--- src/rtl/ublock_inv_sbox_serial.sv ---
// Nibble-serial uBlock inverse S-box layer, LANES nibbles per beat.
// Define UBLOCK_SBOX_FWD_EN to add a mode port selecting the forward table.
module ublock_inv_sbox_serial #(
  parameter int WIDTH = 128,
  parameter int LANES = 4
) (
  input  logic             clk,
  input  logic             rst,
  input  logic             in_valid,
  output logic             in_ready,
  input  logic [WIDTH-1:0] in_data,
  output logic             out_valid,
  input  logic             out_ready,
  output logic [WIDTH-1:0] out_data
`ifdef UBLOCK_SBOX_FWD_EN
  ,
  input  logic             mode
`endif
);

  localparam int N  = WIDTH / (4 * LANES);
  localparam int CW = (N > 1) ? $clog2(N) : 1;
  localparam logic [CW-1:0] LAST = CW'(N - 1);

  typedef enum logic [1:0] {
    IDLE,
    RUN,
    DONE
  } state_t;

  state_t           state;
  logic [CW-1:0]    cnt;
  logic [WIDTH-1:0] st;
  logic [WIDTH-1:0] nxt;

  function automatic logic [3:0] inv_sb(input logic [3:0] x);
    logic [3:0] y;
    unique case (x)
      4'h0: y = 4'hC;
      4'h1: y = 4'hA;
      4'h2: y = 4'hE;
      4'h3: y = 4'hD;
      4'h4: y = 4'h1;
      4'h5: y = 4'hF;
      4'h6: y = 4'hB;
      4'h7: y = 4'h0;
      4'h8: y = 4'h7;
      4'h9: y = 4'h2;
      4'hA: y = 4'h5;
      4'hB: y = 4'h4;
      4'hC: y = 4'h3;
      4'hD: y = 4'h6;
      4'hE: y = 4'h9;
      default: y = 4'h8;
    endcase
    return y;
  endfunction

`ifdef UBLOCK_SBOX_FWD_EN
  logic fwd;

  function automatic logic [3:0] fwd_sb(input logic [3:0] x);
    logic [3:0] y;
    unique case (x)
      4'h0: y = 4'h7;
      4'h1: y = 4'h4;
      4'h2: y = 4'h9;
      4'h3: y = 4'hC;
      4'h4: y = 4'hB;
      4'h5: y = 4'hA;
      4'h6: y = 4'hD;
      4'h7: y = 4'h8;
      4'h8: y = 4'hF;
      4'h9: y = 4'hE;
      4'hA: y = 4'h1;
      4'hB: y = 4'h6;
      4'hC: y = 4'h0;
      4'hD: y = 4'h3;
      4'hE: y = 4'h2;
      default: y = 4'h5;
    endcase
    return y;
  endfunction
`endif

  // Only the group selected by cnt changes; the rest passes through.
  always_comb begin
    nxt = st;
    for (int l = 0; l < LANES; l++) begin
`ifdef UBLOCK_SBOX_FWD_EN
      nxt[(int'(cnt) * LANES + l) * 4 +: 4] = fwd ?
        fwd_sb(st[(int'(cnt) * LANES + l) * 4 +: 4]) :
        inv_sb(st[(int'(cnt) * LANES + l) * 4 +: 4]);
`else
      nxt[(int'(cnt) * LANES + l) * 4 +: 4] =
        inv_sb(st[(int'(cnt) * LANES + l) * 4 +: 4]);
`endif
    end
  end

  always_ff @(posedge clk) begin
    if (rst) begin
      state     <= IDLE;
      cnt       <= '0;
      st        <= '0;
      in_ready  <= 1'b1;
      out_valid <= 1'b0;
`ifdef UBLOCK_SBOX_FWD_EN
      fwd       <= 1'b0;
`endif
    end else begin
      case (state)
        IDLE: begin
          if (in_valid) begin
            st       <= in_data;
            cnt      <= '0;
            state    <= RUN;
            in_ready <= 1'b0;
`ifdef UBLOCK_SBOX_FWD_EN
            fwd      <= mode;
`endif
          end
        end
        RUN: begin
          st <= nxt;
          if (cnt == LAST) begin
            state     <= DONE;
            out_valid <= 1'b1;
          end else begin
            cnt <= cnt + CW'(1);
          end
        end
        DONE: begin
          if (out_ready) begin
            state     <= IDLE;
            cnt       <= '0;
            out_valid <= 1'b0;
            in_ready  <= 1'b1;
          end
        end
        default: begin
          state     <= IDLE;
          in_ready  <= 1'b1;
          out_valid <= 1'b0;
        end
      endcase
    end
  end

  assign out_data = st;

endmodule
--- config.mk ---
export PLATFORM = asap7
export DESIGN_NAME = ublock_inv_sbox_serial
export DESIGN_NICKNAME = d
export VERILOG_FILES = /design/src/rtl/ublock_inv_sbox_serial.sv
export SDC_FILE = /design/constraint.sdc
export NUM_CORES = 1
export LEC_CHECK = 0
export BUFFER_PORTS_ARGS = -buffer_cell BUFx2_ASAP7_75t_R
export CAP_MARGIN = 20
export CORE_ASPECT_RATIO = 1.4
export CORE_MARGIN = 1.2
export CORE_UTILIZATION = 59
export CORNER = TC
export DETAILED_ROUTE_END_ITERATION = 12
export PLACE_DENSITY = 0.88
export SYNTH_ARGS = -nofsm -noshare
export SYNTH_HDL_FRONTEND = slang
export SYNTH_SLANG_ARGS = --single-unit
--- constraint.sdc ---
# times in ps, capacitances in fF
create_clock -name clk -period 470 [get_ports clk]
set_input_delay 94 -clock clk [delete_from_list [all_inputs] [get_ports clk]]
set_output_delay 94 -clock clk [all_outputs]
set_load 10 [all_outputs]
--- asap7_excerpts/config.mk ---
# Excerpt of asap7/config.mk
# A value set with ?= is a default, which the design's own settings replace.
export DONT_USE_CELLS          = *x1p*_ASAP7* *xp*_ASAP7*
export DONT_USE_CELLS          += SDF* ICG*
export PLACE_DENSITY ?= 0.60
export MIN_ROUTING_LAYER       ?= M2
export MIN_CLK_ROUTING_LAYER   ?= M4
export MAX_ROUTING_LAYER       ?= M7
--- asap7_excerpts/tech.lef ---
# Excerpt of asap7/lef/asap7_tech_1x_201209.lef
LAYER M1
  TYPE ROUTING ;
  DIRECTION VERTICAL ;
  PITCH 0.036 ;
  WIDTH 0.018 ;
END M1
LAYER M2
  TYPE ROUTING ;
  DIRECTION HORIZONTAL ;
  WIDTH 0.018 ;
  PITCH 0.045 0.036 ;
END M2
LAYER M3
  TYPE ROUTING ;
  DIRECTION VERTICAL ;
  PITCH 0.036 ;
  WIDTH 0.018 ;
END M3
LAYER M4
  TYPE ROUTING ;
  DIRECTION HORIZONTAL ;
  PITCH 0.048 ;
  WIDTH 0.024 ;
END M4
LAYER M5
  TYPE ROUTING ;
  DIRECTION VERTICAL ;
  PITCH 0.048 ;
  WIDTH 0.024 ;
END M5
LAYER M6
  TYPE ROUTING ;
  DIRECTION HORIZONTAL ;
  PITCH 0.064 ;
  WIDTH 0.032 ;
END M6
LAYER M7
  TYPE ROUTING ;
  DIRECTION VERTICAL ;
  PITCH 0.064 ;
  WIDTH 0.032 ;
  TYPE ROUTING ;
  DIRECTION VERTICAL ;
END M7
# Excerpt of asap7/lef/asap7sc7p5t_28_R_1x_220121a.lef
SITE asap7sc7p5t
  CLASS CORE ;
  SIZE 0.054 BY 0.270 ;
END asap7sc7p5t
--- asap7_excerpts/setRC.tcl ---
# Excerpt of asap7/setRC.tcl
# kohm/um and fF/um, for estimates until the routed wires are extracted.
set_layer_rc -layer M2 -resistance 4.62311E-02 -capacitance 1.84542E-01
set_layer_rc -layer M3 -resistance 3.63251E-02 -capacitance 1.53955E-01
set_layer_rc -layer M4 -resistance 2.03083E-02 -capacitance 1.89434E-01
set_layer_rc -layer M5 -resistance 1.93005E-02 -capacitance 1.71593E-01
set_layer_rc -layer M6 -resistance 1.18619E-02 -capacitance 1.76146E-01
set_layer_rc -layer M7 -resistance 1.25311E-02 -capacitance 1.47030E-01
set_wire_rc -signal -resistance 3.23151E-02 -capacitance 1.73323E-01
set_wire_rc -clock -resistance 5.13971E-02 -capacitance 1.44549E-01
--- asap7_excerpts/cells.lib ---
/* An excerpt, not the whole library; the values are those that the flow read. Cells: for some kinds
   of gate, the type with the most total area after synthesis (run 1). It also covers part of the
   worst setup path after layout (run 1). Some of that path's arcs have their delay table, with only
   the index points near the path's slews and loads. Where several tables fit an arc's edges, the
   slowest sets its delay; tables that set no delay on this path are left out. Further tables are
   examples, with their first few index points only. Units and nominal conditions, the same in each
   file, are given once. Everything else is left out. */
/* asap7/lib/NLDM/asap7sc7p5t_AO_RVT_TT_nldm_211120.lib.gz */
library (asap7sc7p5t_AO_RVT_TT_nldm_211120) {
  delay_model : table_lookup;
  capacitive_load_unit (1,ff);
  leakage_power_unit : "1pW";
  time_unit : "1ps";
  voltage_unit : "1V";
  input_threshold_pct_fall : 50;
  input_threshold_pct_rise : 50;
  nom_temperature : 25;
  nom_voltage : 0.7;
  output_threshold_pct_fall : 50;
  output_threshold_pct_rise : 50;
  slew_lower_threshold_pct_fall : 10;
  slew_lower_threshold_pct_rise : 10;
  slew_upper_threshold_pct_fall : 90;
  slew_upper_threshold_pct_rise : 90;
  operating_conditions (PVT_0P7V_25C) {
    process : 1;
    temperature : 25;
    voltage : 0.7;
  }
  lu_table_template (delay_template_7x7_x1) {
    variable_1 : input_net_transition;
    variable_2 : total_output_net_capacitance;
  }
  power_lut_template (power_template_7x7_x1) {
    variable_1 : input_transition_time;
    variable_2 : total_output_net_capacitance;
  }
  cell (AO21x1_ASAP7_75t_R) {
    area : 0.08748;
    pin (Y) {
      direction : output;
      function : "(A1 * A2) + (B)";
      max_capacitance : 46.08;
      timing () {
        related_pin : "B";
        timing_sense : positive_unate;
        timing_type : combinational;
        when : "(!A1 * A2)";
        cell_fall (delay_template_7x7_x1) {
          index_1 ("5, 10, 20, 40");
          index_2 ("0.72, 1.44, 2.88");
          values ( \
            "20.81, 23.8612, 29.1279", \
            "22.0584, 25.1099, 30.3734", \
            "24.6174, 27.6486, 32.9208", \
            "28.9417, 32.0751, 37.433" \
          );
        }
      }
    }
    pin (A1) {
      direction : input;
      capacitance : 0.556025;
    }
    pin (A2) {
      direction : input;
      capacitance : 0.57002;
    }
    pin (B) {
      direction : input;
      capacitance : 0.570737;
    }
  }
  cell (AOI21x1_ASAP7_75t_R) {
    area : 0.11664;
    leakage_power () {
      value : 126.959;
    }
    pin (Y) {
      direction : output;
      function : "(!A1 * !B) + (!A2 * !B)";
      max_capacitance : 23.04;
      timing () {
        related_pin : "A2";
        timing_sense : negative_unate;
        timing_type : combinational;
        cell_rise (delay_template_7x7_x1) {
          index_1 ("10, 20");
          index_2 ("11.52, 23.04");
          values ( \
            "53.5571, 98.0454", \
            "56.2696, 100.784" \
          );
        }
      }
      internal_power () {
        related_pin : "B";
        when : "(!A1 * !A2)";
        rise_power (power_template_7x7_x1) {
          index_1 ("5, 10, 20");
          index_2 ("0.36, 0.72, 1.44");
          values ( \
            "0.253657, 0.257604, 0.26242", \
            "0.247912, 0.252821, 0.257262", \
            "0.24765, 0.247589, 0.24913" \
          );
        }
      }
    }
    pin (A1) {
      direction : input;
      capacitance : 1.11252;
    }
    pin (A2) {
      direction : input;
      capacitance : 0.963289;
    }
    pin (B) {
      direction : input;
      capacitance : 1.13437;
    }
  }
}
/* asap7/lib/NLDM/asap7sc7p5t_INVBUF_RVT_TT_nldm_220122.lib.gz */
library (asap7sc7p5t_INVBUF_RVT_TT_nldm_211120) {
  lu_table_template (delay_template_7x7_x1) {
    variable_1 : input_net_transition;
    variable_2 : total_output_net_capacitance;
  }
  cell (BUFx6f_ASAP7_75t_R) {
    area : 0.1458;
    pin (Y) {
      direction : output;
      function : "A";
      max_capacitance : 184.32;
      timing () {
        related_pin : "A";
        timing_sense : positive_unate;
        timing_type : combinational;
        cell_fall (delay_template_7x7_x1) {
          index_1 ("20, 40, 80");
          index_2 ("46.08, 92.16, 184.32");
          values ( \
            "46.7578, 72.028, 122.543", \
            "53.0502, 78.4474, 128.971", \
            "61.9839, 87.2891, 137.748" \
          );
        }
      }
    }
    pin (A) {
      direction : input;
      capacitance : 1.20287;
    }
  }
}
/* asap7/lib/NLDM/asap7sc7p5t_OA_RVT_TT_nldm_211120.lib.gz */
library (asap7sc7p5t_OA_RVT_TT_nldm_211120) {
  lu_table_template (delay_template_7x7_x1) {
    variable_1 : input_net_transition;
    variable_2 : total_output_net_capacitance;
  }
  cell (OA211x2_ASAP7_75t_R) {
    area : 0.11664;
    pin (Y) {
      direction : output;
      function : "(A1 * B * C) + (A2 * B * C)";
      max_capacitance : 92.16;
      timing () {
        related_pin : "C";
        timing_sense : positive_unate;
        timing_type : combinational;
        when : "(A1 * A2 * B)";
        cell_fall (delay_template_7x7_x1) {
          index_1 ("5, 10, 20");
          index_2 ("2.88, 5.76");
          values ( \
            "41.0607, 47.5157", \
            "42.7264, 49.1665", \
            "46.1781, 52.5883" \
          );
        }
      }
    }
    pin (A1) {
      direction : input;
      capacitance : 0.488092;
    }
    pin (A2) {
      direction : input;
      capacitance : 0.516908;
    }
    pin (B) {
      direction : input;
      capacitance : 0.393812;
    }
    pin (C) {
      direction : input;
      capacitance : 0.404454;
    }
  }
  cell (OA22x2_ASAP7_75t_R) {
    area : 0.1458;
    pin (Y) {
      direction : output;
      function : "(A1 * B1) + (A1 * B2) + (A2 * B1) + (A2 * B2)";
      max_capacitance : 92.16;
      timing () {
        related_pin : "A2";
        timing_sense : positive_unate;
        timing_type : combinational;
        when : "(!A1 * B1 * !B2)";
        cell_fall (delay_template_7x7_x1) {
          index_1 ("10, 20, 40");
          index_2 ("1.44, 2.88, 5.76");
          values ( \
            "26.0305, 29.6791, 35.6188", \
            "29.2246, 32.8617, 38.8268", \
            "35.2865, 38.9558, 44.9234" \
          );
        }
      }
    }
    pin (A1) {
      direction : input;
      capacitance : 0.547235;
    }
    pin (A2) {
      direction : input;
      capacitance : 0.585863;
    }
    pin (B1) {
      direction : input;
      capacitance : 0.500152;
    }
    pin (B2) {
      direction : input;
      capacitance : 0.554659;
    }
  }
  cell (OAI22x1_ASAP7_75t_R) {
    area : 0.1458;
    leakage_power () {
      value : 175.944;
    }
    pin (Y) {
      direction : output;
      function : "(!A1 * !A2) + (!B1 * !B2)";
      max_capacitance : 46.08;
    }
    pin (A1) {
      direction : input;
      capacitance : 1.07027;
    }
    pin (A2) {
      direction : input;
      capacitance : 1.2082;
    }
    pin (B1) {
      direction : input;
      capacitance : 0.978748;
    }
    pin (B2) {
      direction : input;
      capacitance : 1.12179;
    }
  }
}
/* asap7/lib/NLDM/asap7sc7p5t_SEQ_RVT_TT_nldm_220123.lib */
library (asap7sc7p5t_SEQ_RVT_TT_nldm_220123) {
  lu_table_template (delay_template_7x7) {
    variable_1 : input_net_transition;
    variable_2 : total_output_net_capacitance;
  }
  power_lut_template (passive_power_template_7x1) {
    variable_1 : input_transition_time;
  }
  cell (DFFHQNx1_ASAP7_75t_R) {
    area : 0.2916;
    leakage_power () {
      value : 229.737;
    }
    pin (QN) {
      direction : output;
      function : "IQN";
      max_capacitance : 46.08;
    }
    pin (CLK) {
      direction : input;
      capacitance : 0.474736;
      internal_power () {
        when : "(!D * !QN)";
        fall_power (passive_power_template_7x1) {
          index_1 ("5, 10, 20");
          values ( \
            "0.573837, 0.570405, 0.564506" \
          );
        }
      }
    }
    pin (D) {
      direction : input;
      capacitance : 0.558822;
    }
    ff (IQN,IQNN) {
      clocked_on : "CLK";
      next_state : "!D";
    }
  }
  cell (DFFHQNx2_ASAP7_75t_R) {
    area : 0.30618;
    pin (QN) {
      direction : output;
      function : "IQN";
      max_capacitance : 92.16;
      timing () {
        related_pin : "CLK";
        timing_sense : non_unate;
        timing_type : rising_edge;
        cell_fall (delay_template_7x7) {
          index_1 ("10, 20, 40");
          index_2 ("1.44, 2.88");
          values ( \
            "58.7106, 64.7409", \
            "62.0202, 68.0518", \
            "67.6857, 73.7106" \
          );
        }
      }
    }
    pin (CLK) {
      direction : input;
      capacitance : 0.474859;
    }
    pin (D) {
      direction : input;
      capacitance : 0.559029;
    }
    ff (IQN,IQNN) {
      clocked_on : "CLK";
      next_state : "!D";
    }
  }
}
/* asap7/lib/NLDM/asap7sc7p5t_SIMPLE_RVT_TT_nldm_211120.lib.gz */
library (asap7sc7p5t_SIMPLE_RVT_TT_nldm_211120) {
  lu_table_template (delay_template_7x7_x1) {
    variable_1 : input_net_transition;
    variable_2 : total_output_net_capacitance;
  }
  cell (AND2x2_ASAP7_75t_R) {
    area : 0.08748;
    pin (Y) {
      direction : output;
      function : "(A * B)";
      max_capacitance : 92.16;
      timing () {
        related_pin : "B";
        timing_sense : positive_unate;
        timing_type : combinational;
        cell_fall (delay_template_7x7_x1) {
          index_1 ("80, 160");
          index_2 ("1.44, 2.88");
          values ( \
            "39.9316, 43.3393", \
            "52.7046, 56.5145" \
          );
        }
      }
    }
    pin (A) {
      direction : input;
      capacitance : 0.483326;
    }
    pin (B) {
      direction : input;
      capacitance : 0.526322;
    }
  }
}
# [Yosys cells after proc, flatten, opt, wreduce, memory -nomap -nowiden]
# Memory sizes are Yosys's and may differ from the RTL's.
# Cells that the tools add are included.
[totals] reg_bits=135 mem_bits_ro=256 in_bits=132 n_memories=4
[mem_list] name="(name not given)" depth=16 word_bits=4 read_ports=1 rd_ports_with_merged_regs=0 write_ports=0 line_no="38" rtl="unique case (x)"
[mem_list] name="(name not given)" depth=16 word_bits=4 read_ports=1 rd_ports_with_merged_regs=0 write_ports=0 line_no="38"
[mem_list] name="(name not given)" depth=16 word_bits=4 read_ports=1 rd_ports_with_merged_regs=0 write_ports=0 line_no="38"
[mem_list] name="(name not given)" depth=16 word_bits=4 read_ports=1 rd_ports_with_merged_regs=0 write_ports=0 line_no="38"
[op_classes] n_addsub=8 n_eq_ne=7 n_shift=12 muxes=20 bitwise=2 reduce_logical=8
[ops] operator="bitwise mux 128 bit" n=4
[ops] operator="variable shift 4 x 33 -> 128 bit, first input constant" n=4
[ops] operator="indexed part select 4 x 33 -> 128 bit" n=4
[ops] operator="indexed part select 128 x 32 -> 4 bit" n=3
[ops] operator="case mux 128 bit (2 select lines)" n=1
[ops] operator="2-to-1 mux 128 bit" n=1
[ops] operator="indexed part select 128 x 8 -> 4 bit" n=1
[ops] operator="negation 8 -> 33 bit" n=3
[ops] operator="negation 7 -> 33 bit" n=1
[ops] operator="adder 5 x 2 -> 6 bit, second input constant" n=2
[ops] operator="2-to-1 mux 3 bit" n=3
[ops] operator="case mux 3 bit (3 select lines)" n=1
[ops] operator="AND reduction 3 bit" n=3
[ops] operator="!= test 2 bit, second input constant" n=4
[ops] operator="adder 5 x 1 -> 6 bit, second input constant" n=1
[ops] operator="2-to-1 mux 2 bit" n=3
[ops] operator="case mux 1 bit (3 select lines)" n=2
[ops] operator="case mux 2 bit (3 select lines)" n=1
[ops] operator="2-to-1 mux 1 bit" n=4
[ops] operator="AND reduction 4 bit" n=1
[ops] operator="adder 3 x 1 -> 3 bit, second input constant" n=1
[ops] operator="equality test 3 bit, second input constant" n=1
[ops] operator="nonzero test 3 bit" n=1
[ops] operator="equality test 2 x 1 -> 1 bit, second input constant" n=1
[ops] operator="5 further kinds" n=6

# [Depth between registers and ports, before layout]
# Gate-level depths: netlist (run 1).
# An unclocked memory read counts as a cell.
[depth] ltp_word=8 ltp_mapped=10 ltp_nobuf=7

# [Worst setup path before layout (run 1)]
# No wires, ideal clock.
[synth_timing] path_kind="reg-to-reg" from="reg cnt[0]" to="reg st[38], in the netlist out_data[38]" setup_ps=21.0 t_arrival_ps=301.4 required_ps=449.0 setup_slack_ps=147.6 path_stages_with_launch=10 period_less_slack_ps=322.4 cell_sequence="DFFHQNx1 -> INVx2 -> BUFx6f -> BUFx2 -> AO21x1 -> OA22x2 -> AND2x2 -> AND2x2 -> XNOR2x2 -> OAI22x1"
[synth_between] elab_chain_cells=8
[synth_rtl] item="start, declared" line_no="32" rtl="logic [CW-1:0] cnt;"
[synth_rtl] item="start signal, assigned" line_no="130" rtl="cnt <= cnt + CW'(1);"
[synth_rtl] item="adder 5 x 1 -> 6 bit or indexed part select 128 x 8 -> 4 bit (tied branches)" line_no="95, 96"
[synth_rtl] item="indexed part select 128 x 32 -> 4 bit or memory (16 x 4 bit) (tied branches)"
[synth_rtl] item="memory (16 x 4 bit) or indexed part select 4 x 33 -> 128 bit (tied branches)"
[synth_rtl] item="indexed part select 4 x 33 -> 128 bit or bitwise mux 128 bit (tied branches)" line_no="95" rtl="nxt[(int'(cnt) * LANES + l) * 4 +: 4] ="
[synth_rtl] item="bitwise mux 128 bit (2 in series)" line_no="95"
[synth_rtl] item="bitwise mux 128 bit (*)" line_no="95"
[synth_rtl] item="case mux 128 bit (2 select lines) (*)" line_no="112" rtl="case (state)"
[synth_rtl] item="end signal, assigned" line_no="115" rtl="st <= in_data;"
[synth_rtl] item="end signal, assigned" line_no="125" rtl="st <= nxt;"
[synth_rtl] item="end, declared" line_no="33" rtl="logic [WIDTH-1:0] st;"
# Every way passes the cells marked *; elsewhere a longest branch is shown, timed or not.
# A chain may end at the register's enable or synchronous reset.

# [Worst setup path after layout (run 1)]
[layout_timing] from="reg cnt[0]" to="reg st[107], in the netlist out_data[107]"
# The elaborated chain is that of the path after synthesis.

# [Cells and area after synthesis (run 1), for the excerpt's cell types]
[synth_cell_usage] cell="DFFHQNx1" n=135 total_area_um2=39.366
[synth_cell_usage] cell="AOI21x1" n=167 total_area_um2=19.479
[synth_cell_usage] cell="OAI22x1" n=101 total_area_um2=14.726
[synth_cell_usage] cell="AO21x1" n=95 total_area_um2=8.311
[synth_cell_usage] cell="AND2x2" n=76 total_area_um2=6.648
[synth_cell_usage] cell="OA22x2" n=18 total_area_um2=2.624
[synth_cell_usage] cell="OA211x2" n=10 total_area_um2=1.166
[synth_cell_usage] cell="BUFx6f" n=7 total_area_um2=1.021
[synth_cell_usage] cell="types not in the excerpt (19)" n=452 total_area_um2=34.438
[synth_cell_usage] cell="total" n=1061 total_area_um2=127.779

# [Slew, load and delay along the final worst setup path (run 1)]
# Extracted parasitics: loads include the wires, and delays are computed at the effective capacitance, not at the whole load.
[layout_path_start] path_kind="reg-to-reg" launch_clk_at_ps=85.9
[layout_path_arcs] cell="DFFHQNx2" arc="CLK to QN" edge_in_out="rise to fall" input_wire_delay_ps=0.0 input_transition_ps=15.5 fanout=2 load_fF=2.57 arc_delay_ps=65.1
[layout_path_arcs] cell="BUFx6f" arc="A to Y" edge_in_out="fall to fall" input_wire_delay_ps=0.2 input_transition_ps=28.9 fanout=66 load_fF=48.45 arc_delay_ps=42.0
[layout_path_arcs] cell="AND2x2" arc="B to Y" edge_in_out="fall to fall" input_wire_delay_ps=21.9 input_transition_ps=93.7 fanout=1 load_fF=0.65 arc_delay_ps=40.2
[layout_path_arcs] cell="AO21x1" arc="B to Y" edge_in_out="fall to fall" input_wire_delay_ps=0.0 input_transition_ps=10.7 fanout=1 load_fF=0.88 arc_delay_ps=22.9
[layout_path_arcs] cell="OA22x2" arc="A2 to Y" edge_in_out="fall to fall" input_wire_delay_ps=0.1 input_transition_ps=11.7 fanout=1 load_fF=0.72 arc_delay_ps=24.8
[layout_path_arcs] cell="OA211x2" arc="C to Y" edge_in_out="fall to fall" input_wire_delay_ps=0.1 input_transition_ps=11.0 fanout=5 load_fF=4.55 arc_delay_ps=46.6
[layout_path_arcs] cell="AO21x1" arc="B to Y" edge_in_out="fall to fall" input_wire_delay_ps=0.4 input_transition_ps=27.0 fanout=1 load_fF=1.21 arc_delay_ps=28.2
[layout_path_arcs] cell="AOI21x1" arc="A2 to Y" edge_in_out="fall to rise" input_wire_delay_ps=0.1 input_transition_ps=13.4 fanout=8 load_fF=12.30 arc_delay_ps=56.8
[layout_path_arcs] cell="OAI22x1" arc="A1 to Y" edge_in_out="rise to fall" input_wire_delay_ps=0.9 input_transition_ps=116.7 fanout=1 load_fF=0.81 arc_delay_ps=27.4
[layout_capture] t_arrival_ps=463.8 required_ps=542.5 setup_slack_ps=78.7

==> summary.md, run 1 <==
| Metric | Value |
|---|---|
| Largest net degree at the start of global routing | `about 130` |
| R2r worst-path depth | `8` |
| CP max FO | `66` |
| Clock transition at path regs | `roughly 16 ps` |
| WL per Instance | `approximately 2.5 um` |
| Wire length of the first global-routing pass | `between 5 and 6 mm` |
| Register area | `between 30 and 40 um2` |
| Top cell type by total area after synthesis | `DFFHQNx1` |
| Worst Hold Class | `input pin to flop` |
| DR pass1 iterations | `6` |
| Total Routing Usage GR | `~14%` |
| Hold Crit Endpoint | `state[1]$_SDFFE_PP0P_` |
| Cells after synthesis | `1,061` |
| Hold Path Origin | `out_ready` |
| Post-CTS sizing | `0` |
| Peak supply drop | `2.956 mV` |
| NumNets Final | `roughly 1,400` |
| Post-layout min period | `391.3 ps` |
| Synthesis-to-finish area growth | `17.07%` |
| Top cell type's share of synthesized area | `a little under a third` |
| Yosys reg bits | `around 140` |
| Antenna Cells | `0` |
| Layout fillers | `between 1,000 and 1,500` |
| Via/cell ratio | `about 7.7` |
| Initial core utilization | `slightly above 60%` |
| Worst Skew | `roughly 7.7 ps` |
| Pwr Density | `approximately 8000 nW/um2` |
| Clock Sinks | `around 140` |
| Dpl hpwl | `between 2 and 3 mm` |
| Post-Syn Area | `between 100 and 150 um2` |
| Rel. slew slack | `36.73%` |
| Post-route setup slack | `around 79 ps` |
| Worst slew pin tran | `202.5 ps` |
| Die footprint | `294.0 um2` |
| R2r endpoint | `out_data[107]$_SDFFE_PP0P_` |
| Detailed-route DRC error count | `0` |
| Worst Path Arrival | `~460 ps` |
| Hold Path Depth | `3` |
| Seq/Total Area, Yosys | `a little under a third` |
| Remaining Overflow, GRT | `0` |
| Die height | `about 20 um` |
| Die width | `~15 um` |
| Max_cap viols | `0` |
| Placer congestion estimate | `0.6073` |
| Critical R2R Launch | `cnt[0]$_SDFFE_PP0P_` |
| Largest cells by area after synthesis | `DFFHQNx1, AOI21x1, OAI22x1, AND3x1, AO21x1` |
| Io pins | `262` |
| Post-place setup slack | `approximately 98 ps` |
| Reg2reg setup slack | `~79 ps` |
| Syn_area_per_cell | `0.1204 um2` |
| Critical path type | `flop to flop` |
| CTS tree | `built` |
| # H-tree levels | `4` |
| TNS Setup | `0 ps` |
| Number of buffers created by CTS | `17` |
| Synth Net Count | `approximately 1,200` |
| Total wire length | `3.558 mm` |
| Max Root-Sink Buffers | `2` |
| Std cell rows | `63` |
| Synth cell types | `27` |
| Hold buffer count at cts | `0` |
| Share of cells above drive strength 1 | `roughly a third` |
| Final setup fails | `0` |
| Vias in the first global route | `~10,000` |
| Startpoint Class | `flop` |
| Port-buffer cells | `around 260` |
| DRT antenna net count | `0` |
| Crit path launch | `cnt[0]$_SDFFE_PP0P_` |
| Via count | `10,810` |
| Slew Viols, Final | `0` |
| 1st-iter DRT viols | `281` |
| Worst Path Required | `542 ps` |
| Fin crit share | `a little over four fifths` |
| Worst setup EP type | `flop` |
| CTS root buffer | `BUFx4` |
| Worst-skew pair later-pin latency | `about 87 ps` |
| Total setup buffers inserted after CTS | `0` |
| Leakage | `approximately 140 nW` |
| Core area | `approximately 210 um2` |
| Hold Vio Cnt, Final | `0` |
| Yosys warning total | `1` |
| Status | `finished clean` |
| Area of the multi-input gates | `74.81 um2` |
| RSZ-0062 raised after global routing | `no` |
| Max Freq | `2556 MHz` |
[worst max-delay path, cell delays in order (launching register included)]
cell	delay [ps]
DFFHQNx2	65
BUFx6f	42
AND2x2	40
AO21x1	23
OA22x2	25
OA211x2	47
AO21x1	28
AOI21x1	57
OAI22x1	27
[cells in the mapped netlist]
library cell  number
INVx1            137
AND2x4             1
OAI22x1          101
AOI21x1          167
AO21x1            95
NOR3x1             1
NAND2x1           27
AND2x2            76
OR3x2              2
OR3x1              8
BUFx4f             4
AO32x1             5
BUFx6f             7
DFFHQNx1         135
AOI211x1           7
AND3x1           131
OA21x2             8
OAI21x1            4
OA22x2            18
OR4x1              6
NOR2x1             6
OA211x2           10
BUFx2             70
OR2x2             15
BUFx3             11
XNOR2x2            8
INVx2              1
[placed cells by master, fill, tap and decap left out, drive strengths merged]
cell / instances
OAI21: 4
AO32: 5
OAI22: 101
XNOR2: 8
OA22: 18
AND3: 131
INV: 146
OR4: 6
OA21: 8
NOR3: 1
AND2: 77
BUF: 294
OA211: 10
NAND2: 27
AO21: 95
DFFHQN: 135
NOR2: 6
AOI211: 7
AOI21: 167
OR3: 10
OR2: 15
[state kept, by name, indices dropped and copies added (netlist names)]
| signal | flops |
|---|---|
| out_valid | 1 |
| cnt | 3 |
| in_ready | 1 |
| state | 2 |
| out_data | 128 |
[per-stage QoR]
stage | cells | hold WS (ps) | total power [mW] | utilization (%) | area, um2
after global placement | 1365 | 69.92 | 0.8316 | 68.52 | 144.1
final | 1397 | 39.99 | 1.191 | 71.12 | 149.6
after global routing | 1397 | 38.16 | 1.212 | 71.12 | 149.6
after detailed placement | 1365 | 70.57 | 0.8346 | 68.52 | 144.1
after CTS | 1397 | 38.50 | 1.185 | 71.12 | 149.6
after floorplan | 1061 | 67.87 | 0.7627 | - | 127.8
[layout make-up]
class	instances	share of cell area, %
multi-input combinational	696	50.01
sequential	135	26.33
timing repair buffer	270	13.51
inverter	138	4.045
clock buffer	24	3.197
tap	126	2.456
clock inverter	8	0.4581
[how the worst max path moves through the flow]
stage / depth (start not counted) / slack, ps / to
after floorplan: 9 / 148 / out_data[38]$_SDFFE_PP0P_
after global placement: 8 / 104 / out_data[44]$_SDFFE_PP0P_
after detailed placement: 8 / 98 / out_data[8]$_SDFFE_PP0P_
after CTS: 8 / 87 / out_data[88]$_SDFFE_PP0P_
after global routing: 7 / 71 / out_data[72]$_SDFFE_PP0P_
final: 8 / 79 / out_data[107]$_SDFFE_PP0P_
[kinds of logic (layout without fill, tap and decap cells)]
| kind of cell | Yosys count | count (layout) | share of synthesized area, % |
|---|---|---|---|
| AOI/OAI and AO/OA | 415 | 415 | 38.66 |
| and+or+nand+nor | 273 | 273 | 18.88 |
| buffers and inverters | 230 | 440 | 10.65 |
| DFF | 135 | 135 | 30.81 |
| xor gates and xnor gates | 8 | 8 | 1.004 |
[where the power goes]
group | total, mW | leakage [nW] | internal [mW] | switching (mW)
Sequential | 0.391 | 30.1 | 0.376 | 0.0149
Combinational | 0.437 | 97.7 | 0.141 | 0.296
Clock | 0.362 | 7.90 | 0.218 | 0.144
[layer usage]
metal	GRT usage (%)	wire, um
M3	32.45	1896
M2	27.09	1037
M7	0	0
M5	5.491	227
M6	0	0
M4	4.006	397
(Power assumes the default switching activity.)
==> inputs of run 2 (changes only) <==
--- a/config.mk
+++ b/config.mk
@@ -9,10 +9,10 @@
 export CAP_MARGIN = 20
 export CORE_ASPECT_RATIO = 1.4
 export CORE_MARGIN = 1.2
-export CORE_UTILIZATION = 59
+export CORE_UTILIZATION = 50
 export CORNER = TC
 export DETAILED_ROUTE_END_ITERATION = 12
-export PLACE_DENSITY = 0.88
+export PLACE_DENSITY = 0.8
 export SYNTH_ARGS = -nofsm -noshare
 export SYNTH_HDL_FRONTEND = slang
 export SYNTH_SLANG_ARGS = --single-unit
==> constraint.sdc (replaced) <==
# times in ps, capacitances in fF
create_clock -name clk -period 315 [get_ports clk]
set_input_delay 63 -clock clk [delete_from_list [all_inputs] [get_ports clk]]
set_output_delay 63 -clock clk [all_outputs]
set_load 10 [all_outputs]
==> run 2 against run 1 <==
Effect of this change: the run now ends with setup timing unresolved; power rose by 53%; die area increased by 15%; routed wire length is 6.5% higher; sequential share of layout area down 1.5 points; critical path depth up 2.
==> summary.md, run 2 (synthesis gave the netlist of run 1 again) <==
| Metric | Value |
|---|---|
| Via/cell ratio | `7.545 (was 7.736)` |
| Wire length of the first global-routing pass | `5.579 mm (was 5.312 mm)` |
| Leakage | `152.1 nW (was 135.7 nW)` |
| Area of the multi-input gates | `75.17 um2 (was 74.81 um2)` |
| Register area | `39.38 um2 (unchanged)` |
| WP buf/inv | `3 (was 1)` |
| Detailed-route DRC error count | `0 (unchanged)` |
| Fin crit share | `108.4% (was 83.25%)` |
| Status | `complete, but fails checks (was finished clean)` |
| Hold buffer count at cts | `0 (unchanged)` |
| Most common cell after layout, fill and taps aside | `BUFx2 (unchanged)` |
| Share of cells above drive strength 1 | `38.38% (was 34.78%)` |
| Rel. slew slack | `54.04% (was 36.73%)` |
| Worst-skew pair later-pin latency | `87 ps (about the same)` |
| DP Cell Count | `1,433 (was 1,365)` |
| CTS root buffer | `BUFx4 (unchanged)` |
| Worst slew pin tran | `147.1 ps (was 202.5 ps)` |
| CP max FO | `6 (was 66)` |
| Die width | `15.91 um (was 14.84 um)` |
| NumNets Final | `1,461 (was 1,390)` |
| Delay-heaviest family, CP | `compound AO/OA/AOI/OAI gates (unchanged)` |
| Port-buffer cells | `261 (unchanged)` |
| # H-tree levels | `4 (unchanged)` |
| Synthesis-to-finish area growth | `24.04% (was 17.07%)` |
| Max Root-Sink Buffers | `2 (unchanged)` |
| Max_cap viols | `0 (unchanged)` |
| Placer congestion estimate | `0.6150 (was 0.6073)` |
| CP cell instances | `BUFx6f > BUFx12f > AND2x4 > AO21x1 > OA22x2 > OA211x2 > AOI211x1 > AOI21x1 > BUFx6f > OAI22x1 (was BUFx6f > AND2x2 > AO21x1 > OA22x2 > OA211x2 > AO21x1 > AOI21x1 > OAI22x1)` |
| Initial core utilization | `51.01% (was 60.75%)` |
| Clock transition at path regs | `16 ps (about the same)` |
| Stages on worst setup path | `10 (was 8)` |
| Violated checks | `setup timing` |
| Max Freq | `2930 MHz (was 2556 MHz)` |
| Total wire length | `3.790 mm (was 3.558 mm)` |
| Worst Hold Class | `input pin to flop (unchanged)` |
| RSZ-0062 raised after global routing | `yes (was no)` |
| TNS Setup | `-2568 ps (was 0 ps)` |
| Critical path type | `flop to flop (unchanged)` |
| Clock Sinks | `135 (unchanged)` |
| Number of buffers created by CTS | `17 (unchanged)` |
| Total Routing Usage GR | `13.33% (was 14.29%)` |
| Hold Path Depth | `4 (was 3)` |
| Startpoint Class | `flop (unchanged)` |
| Worst setup EP type | `flop (unchanged)` |
| R2r worst-path depth | `10 (was 8)` |
| Finished Layout Cells | `1,480 (was 1,397)` |
| Max incr delay on CP | `72 ps (was 65 ps)` |
| Peak supply drop | `4.494 mV (was 2.956 mV)` |
| 1st-iter DRT viols | `225 (was 281)` |
| DRT antenna net count | `0 (unchanged)` |
| Worst Skew | `8.506 ps (was 7.736 ps)` |
| Post-place setup slack | `-19.61 ps (was 98.11 ps)` |
| Dpl hpwl | `2.992 mm (was 2.737 mm)` |
| Antenna Cells | `0 (unchanged)` |
| Highest-count cells in the layout ignoring fill and taps | `BUFx2, AOI21x1, INVx1, DFFHQNx1, AND3x1 (unchanged)` |
| Vias in the first global route | `10,550 (was 10,140)` |
| Remaining Overflow, GRT | `0 (unchanged)` |
| Slew Viols, Final | `0 (unchanged)` |
| Std cell rows | `69 (was 63)` |
| Via count | `11,170 (was 10,810)` |
| Post-route setup slack | `-26.32 ps (was 78.71 ps)` |
| Hold Vio Cnt, Final | `0 (unchanged)` |
| Largest net degree at the start of global routing | `90 (was 131)` |
| Slowest CP cell | `DFFHQNx2 (unchanged)` |
| M2 Routed Length | `1.073 mm (was 1.037 mm)` |
| Routed M3 length | `2.062 mm (was 1.896 mm)` |
| Final core occ | `63.27% (was 71.12%)` |
| Worst Path Arrival | `407 ps (was 464 ps)` |
| Post-layout min period | `341.3 ps (was 391.3 ps)` |
| Final setup fails | `128 (was 0)` |
| Worst Path Required | `380 ps (was 542 ps)` |
| Core area | `250.5 um2 (was 210.3 um2)` |
| DR pass1 iterations | `4 (was 6)` |
| M4 wire length | `425 um (was 397 um)` |
| WL per Instance | `2.561 um (was 2.547 um)` |
| Die footprint | `339.1 um2 (was 294.0 um2)` |
| Layout fillers | `1,317 (was 1,093)` |
| Most frequent cell on the critical path | `BUFx6f (was AO21x1)` |
| CTS tree | `built (unchanged)` |
| Number of flip-flops in the largest register | `128 (unchanged)` |
| Pwr Density | `11,470 nW/um2 (was 7960 nW/um2)` |
| Die height | `21.31 um (was 19.81 um)` |
| Io pins | `262 (unchanged)` |
| Final Power | `1.817 mW (was 1.191 mW)` |
-- run 2: cell count changes in the layout (fill, tap and decap cells not counted), sizes merged --
cell	change
BUF	+71
-- run 2: path summary, 6_finish.rpt --
check | from | endpoint | slack (ps)
hold reg to reg | out_valid$_SDFFE_PP0P_ | out_valid$_SDFFE_PP0P_ | 71
setup / recovery | cnt[0]$_SDFFE_PP0P_ | out_data[43]$_SDFFE_PP0P_ | -26
setup reg to reg | cnt[0]$_SDFFE_PP0P_ | out_data[43]$_SDFFE_PP0P_ | -26
hold / removal | in_data[75] | out_data[75]$_SDFFE_PP0P_ | 9
-- run 2: where the power goes --
group,leakage (nW),switching (mW),internal (mW)
logic,115,0.457,0.264
registers,30.1,0.0238,0.561
clock network,7.38,0.213,0.299
-- run 2: timing repair --
action | in CTS | in global routing
gates cloned | 6 | 0
endpoints found under the setup margin | 112 | 128
resized for setup | 19 | 1
setup buffers | 5 | 4
pin swaps | 27 | 13
-- run 2: per-stage QoR --
stage                     hold WS, ps  cell area, um2
after global placement          70.77           150.8
after floorplan                 67.87           128.2
final                           8.848           158.5
after CTS                       8.532           158.0
after global routing            6.666           158.5
after detailed placement        70.06           150.8
-- run 2: worst register-to-register path, delay by kind of cell, from the launching register on --
kind | cells | stage delay [ps]
AND/OR/NAND/NOR | 1 | 20
buffers and inverters | 3 | 78
AO/OA/AOI/OAI | 6 | 152
flip-flops | 1 | 72
-- run 2: final cells by class --
class                   instances  area share, %
inverters                     138          3.836
well taps                     138          2.539
flip-flops and latches        135          24.85
clock buffers                  24          2.806
repair buffers                341          18.09
multi-input cells             696          47.43
clock inverters                 8         0.4507
-- run 2: per-layer routing --
metal	share of wire [%]	up-vias	global-route usage [%]
M1	-	4215	-
M2	28	5879	24.75
M3	54	873	30.34
M4	11	199	3.759
M5	6.0	0	5.380
M6	0	0	0
M7	0	-	0
==> inputs of run 3 (changes only) <==
--- a/config.mk
+++ b/config.mk
@@ -9,10 +9,10 @@
 export CAP_MARGIN = 20
 export CORE_ASPECT_RATIO = 1.4
 export CORE_MARGIN = 1.2
-export CORE_UTILIZATION = 50
+export CORE_UTILIZATION = 59
 export CORNER = TC
 export DETAILED_ROUTE_END_ITERATION = 12
-export PLACE_DENSITY = 0.8
+export PLACE_DENSITY = 0.88
 export SYNTH_ARGS = -nofsm -noshare
 export SYNTH_HDL_FRONTEND = slang
 export SYNTH_SLANG_ARGS = --single-unit
==> constraint.sdc (replaced) <==
# times in ps, capacitances in fF
create_clock -name clk -period 430 [get_ports clk]
set_input_delay 86 -clock clk [delete_from_list [all_inputs] [get_ports clk]]
set_output_delay 86 -clock clk [all_outputs]
set_load 10 [all_outputs]
==> run 3 against run 2 <==
Effect of this change: the flow now finishes without violations; register-to-register slack improved by 68 ps; sequential share of layout area increased by 1.5 points; first-iteration DRC count is 22% higher; critical endpoint is now out_data[8]$_SDFFE_PP0P_; largest power group unchanged.
==> summary.md, run 3 (synthesis gave the netlist of run 1 again) <==
| Metric | Value |
|---|---|
| Net load switching power | `0.4990 mW (was 0.6932 mW)` |
| Hold Path Depth | `3 (was 4)` |
| Die footprint | `294.0 um2 (was 339.1 um2)` |
| Most common cell after layout, fill and taps aside | `BUFx2 (unchanged)` |
| Worst Path Arrival | `462 ps (was 407 ps)` |
| Vias in the first global route | `10,100 (was 10,550)` |
| Synthesis-to-finish area growth | `16.77% (was 24.04%)` |
| Die width | `14.84 um (was 15.91 um)` |
| Worst Skew | `7.468 ps (was 8.506 ps)` |
| Remaining Overflow, GRT | `0 (unchanged)` |
| 1st-iter DRT viols | `274 (was 225)` |
| Worst-skew pair later-pin latency | `86 ps (was 87 ps)` |
| CTS tree | `built (unchanged)` |
| Clock Sinks | `135 (unchanged)` |
| Layout fillers | `1,119 (was 1,317)` |
| Worst Hold Class | `input pin to flop (unchanged)` |
| Detailed-route DRC error count | `0 (unchanged)` |
| # H-tree levels | `4 (unchanged)` |
| Hold buffer count at cts | `0 (unchanged)` |
| Io pins | `262 (unchanged)` |
| Total setup buffers inserted after CTS | `0 (was 5)` |
| Die height | `19.81 um (was 21.31 um)` |
| Hold Crit Endpoint | `state[1]$_SDFFE_PP0P_ (was out_data[75]$_SDFFE_PP0P_)` |
| DR pass1 iterations | `4 (unchanged)` |
| Hold Vio Cnt, Final | `0 (unchanged)` |
| Critical path type | `flop to flop (unchanged)` |
| Peak supply drop | `3.318 mV (was 4.494 mV)` |
| Internal power | `0.7688 mW (was 1.124 mW)` |
| NumNets Final | `1,394 (was 1,461)` |
| Post-CTS sizing | `0 (was 19)` |
| Worst setup EP type | `flop (unchanged)` |
| DRT antenna net count | `0 (unchanged)` |
| Via/cell ratio | `7.952 (was 7.545)` |
| Leakage | `135.0 nW (was 152.1 nW)` |
| Core area | `210.3 um2 (was 250.5 um2)` |
| Highest-count cells in the layout ignoring fill and taps | `BUFx2, AOI21x1, INVx1, DFFHQNx1, AND3x1 (unchanged)` |
| R2r endpoint | `out_data[8]$_SDFFE_PP0P_ (was out_data[43]$_SDFFE_PP0P_)` |
| TNS Setup | `0 ps (was -2568 ps)` |
| Dpl hpwl | `2.756 mm (was 2.992 mm)` |
| Std cell rows | `63 (was 69)` |
| Fin crit share | `90.28% (was 108.4%)` |
| Initial core utilization | `60.75% (was 51.01%)` |
| Number of flip-flops in the largest register | `128 (unchanged)` |
| R2r worst-path depth | `7 (was 10)` |
| Sequential group share of total power | `33.6% (was 32.2%)` |
| Fin Hold WS | `32.28 ps (was 8.848 ps)` |
| Reg2reg setup slack | `42 ps (was -26 ps)` |
| Total wire length | `3.585 mm (was 3.790 mm)` |
| Pwr Density | `8497 nW/um2 (was 11,470 nW/um2)` |
| Largest net degree at the start of global routing | `92 (was 90)` |
| Max_cap viols | `0 (unchanged)` |
| CP max FO | `15 (was 6)` |
| WL per Instance | `2.563 um (was 2.561 um)` |
| Worst Path Required | `504 ps (was 380 ps)` |
| Wire length of the first global-routing pass | `5.330 mm (was 5.579 mm)` |
| Total Routing Usage GR | `14.30% (was 13.33%)` |
| Logic pwr share | `37.9% (was 39.6%)` |
| Worst slew pin tran | `177.7 ps (was 147.1 ps)` |
| Port-buffer cells | `261 (unchanged)` |
| CTS root buffer | `BUFx4 (unchanged)` |
| Share of cells above drive strength 1 | `34.88% (was 38.38%)` |
| Slew Viols, Final | `0 (unchanged)` |
| Power share of the clock group | `28.5% (was 28.2%)` |
| Placer congestion estimate | `0.6091 (was 0.6150)` |
| Rel. slew slack | `44.46% (was 54.04%)` |
| Hold Path Origin | `out_ready (was in_data[75])` |
| Startpoint Class | `flop (unchanged)` |
| Max Freq | `2576 MHz (was 2930 MHz)` |
| Critical R2R Launch | `cnt[1]$_SDFFE_PP0P_ (was cnt[0]$_SDFFE_PP0P_)` |
| Via count | `11,130 (was 11,170)` |
| Post-layout min period | `388.2 ps (was 341.3 ps)` |
| Max Root-Sink Buffers | `2 (unchanged)` |
| RSZ-0062 raised after global routing | `no (was yes)` |
| Antenna Cells | `0 (unchanged)` |
| Clock transition at path regs | `16 ps (about the same)` |
| Status | `finished clean (was complete, but fails checks)` |
| Number of buffers created by CTS | `17 (unchanged)` |
| Final setup fails | `0 (was 128)` |
| Sw Share | `39.35% (was 38.14%)` |
## run 3: cell types whose count changed in the layout (fill, tap and decap cells not counted), sizes merged
cell,delta
BUF,-71
INV,+2
## run 3: worst max-delay path by stage
stage / end / start / slack [ps]
finish: out_data[8]$_SDFFE_PP0P_ / cnt[1]$_SDFFE_PP0P_ / 42
global route: out_data[8]$_SDFFE_PP0P_ / cnt[1]$_SDFFE_PP0P_ / 33
CTS: out_data[8]$_SDFFE_PP0P_ / cnt[1]$_SDFFE_PP0P_ / 52
detailed placement: out_data[40]$_SDFFE_PP0P_ / cnt[1]$_SDFFE_PP0P_ / 56
global placement: out_data[40]$_SDFFE_PP0P_ / cnt[1]$_SDFFE_PP0P_ / 62
floorplan: out_data[38]$_SDFFE_PP0P_ / cnt[0]$_SDFFE_PP0P_ / 108
## run 3: per-stage QoR
step	instances	cell area (um2)	utilization [%]	power [mW]	worst slack [ps]
final	1399	149.2	70.94	1.268	41.78
after global routing	1399	149.2	70.94	1.289	32.56
after CTS	1399	149.2	70.94	1.261	51.97
after detailed placement	1369	144.4	68.63	0.9124	56.03
after global placement	1369	144.4	68.63	0.9088	62.32
after floorplan	1061	127.8	-	0.8336	107.6
## run 3: per-layer routing
metal / part of all wire, % / global-route usage (%) / vias to the layer above / wire, um
M7: 0 / 0 / - / 0
M6: 0 / 0 / 0 / 0
M5: 6.2 / 5.033 / 0 / 224
M4: 12 / 4.059 / 209 / 422
M3: 53 / 32.59 / 957 / 1909
M2: 29 / 27.35 / 5880 / 1029
M1: - / - / 4079 / -
## run 3: layout make-up
type	instances	area [um2]	share of cell area, %
Multi-Input combinational cell	696	74.81	50.14
Sequential cell	135	39.38	26.39
Timing Repair Buffer	274	20.44	13.70
Inverter	138	6.051	4.055
Clock buffer	20	3.995	2.677
Tap cell	126	3.674	2.462
Clock inverter	10	0.8602	0.5765
## run 3: power groups by stage
stage,Combinational [mW],Clock (mW),Sequential (mW)
3_3_place_gp,0.472,0,0.437
3_5_place_dp,0.475,0,0.437
2_1_floorplan,0.399,0,0.434
4_1_cts,0.477,0.358,0.426
5_1_grt,0.493,0.370,0.427
6_report,0.480,0.362,0.426
## run 3: critical path: stages (launching register included)
cell	delay, ps
DFFHQNx1	53
INVx1	56
NAND2x1	69
OR2x2	38
OA211x2	45
OAI21x1	17
AO32x1	73
AOI21x1	24
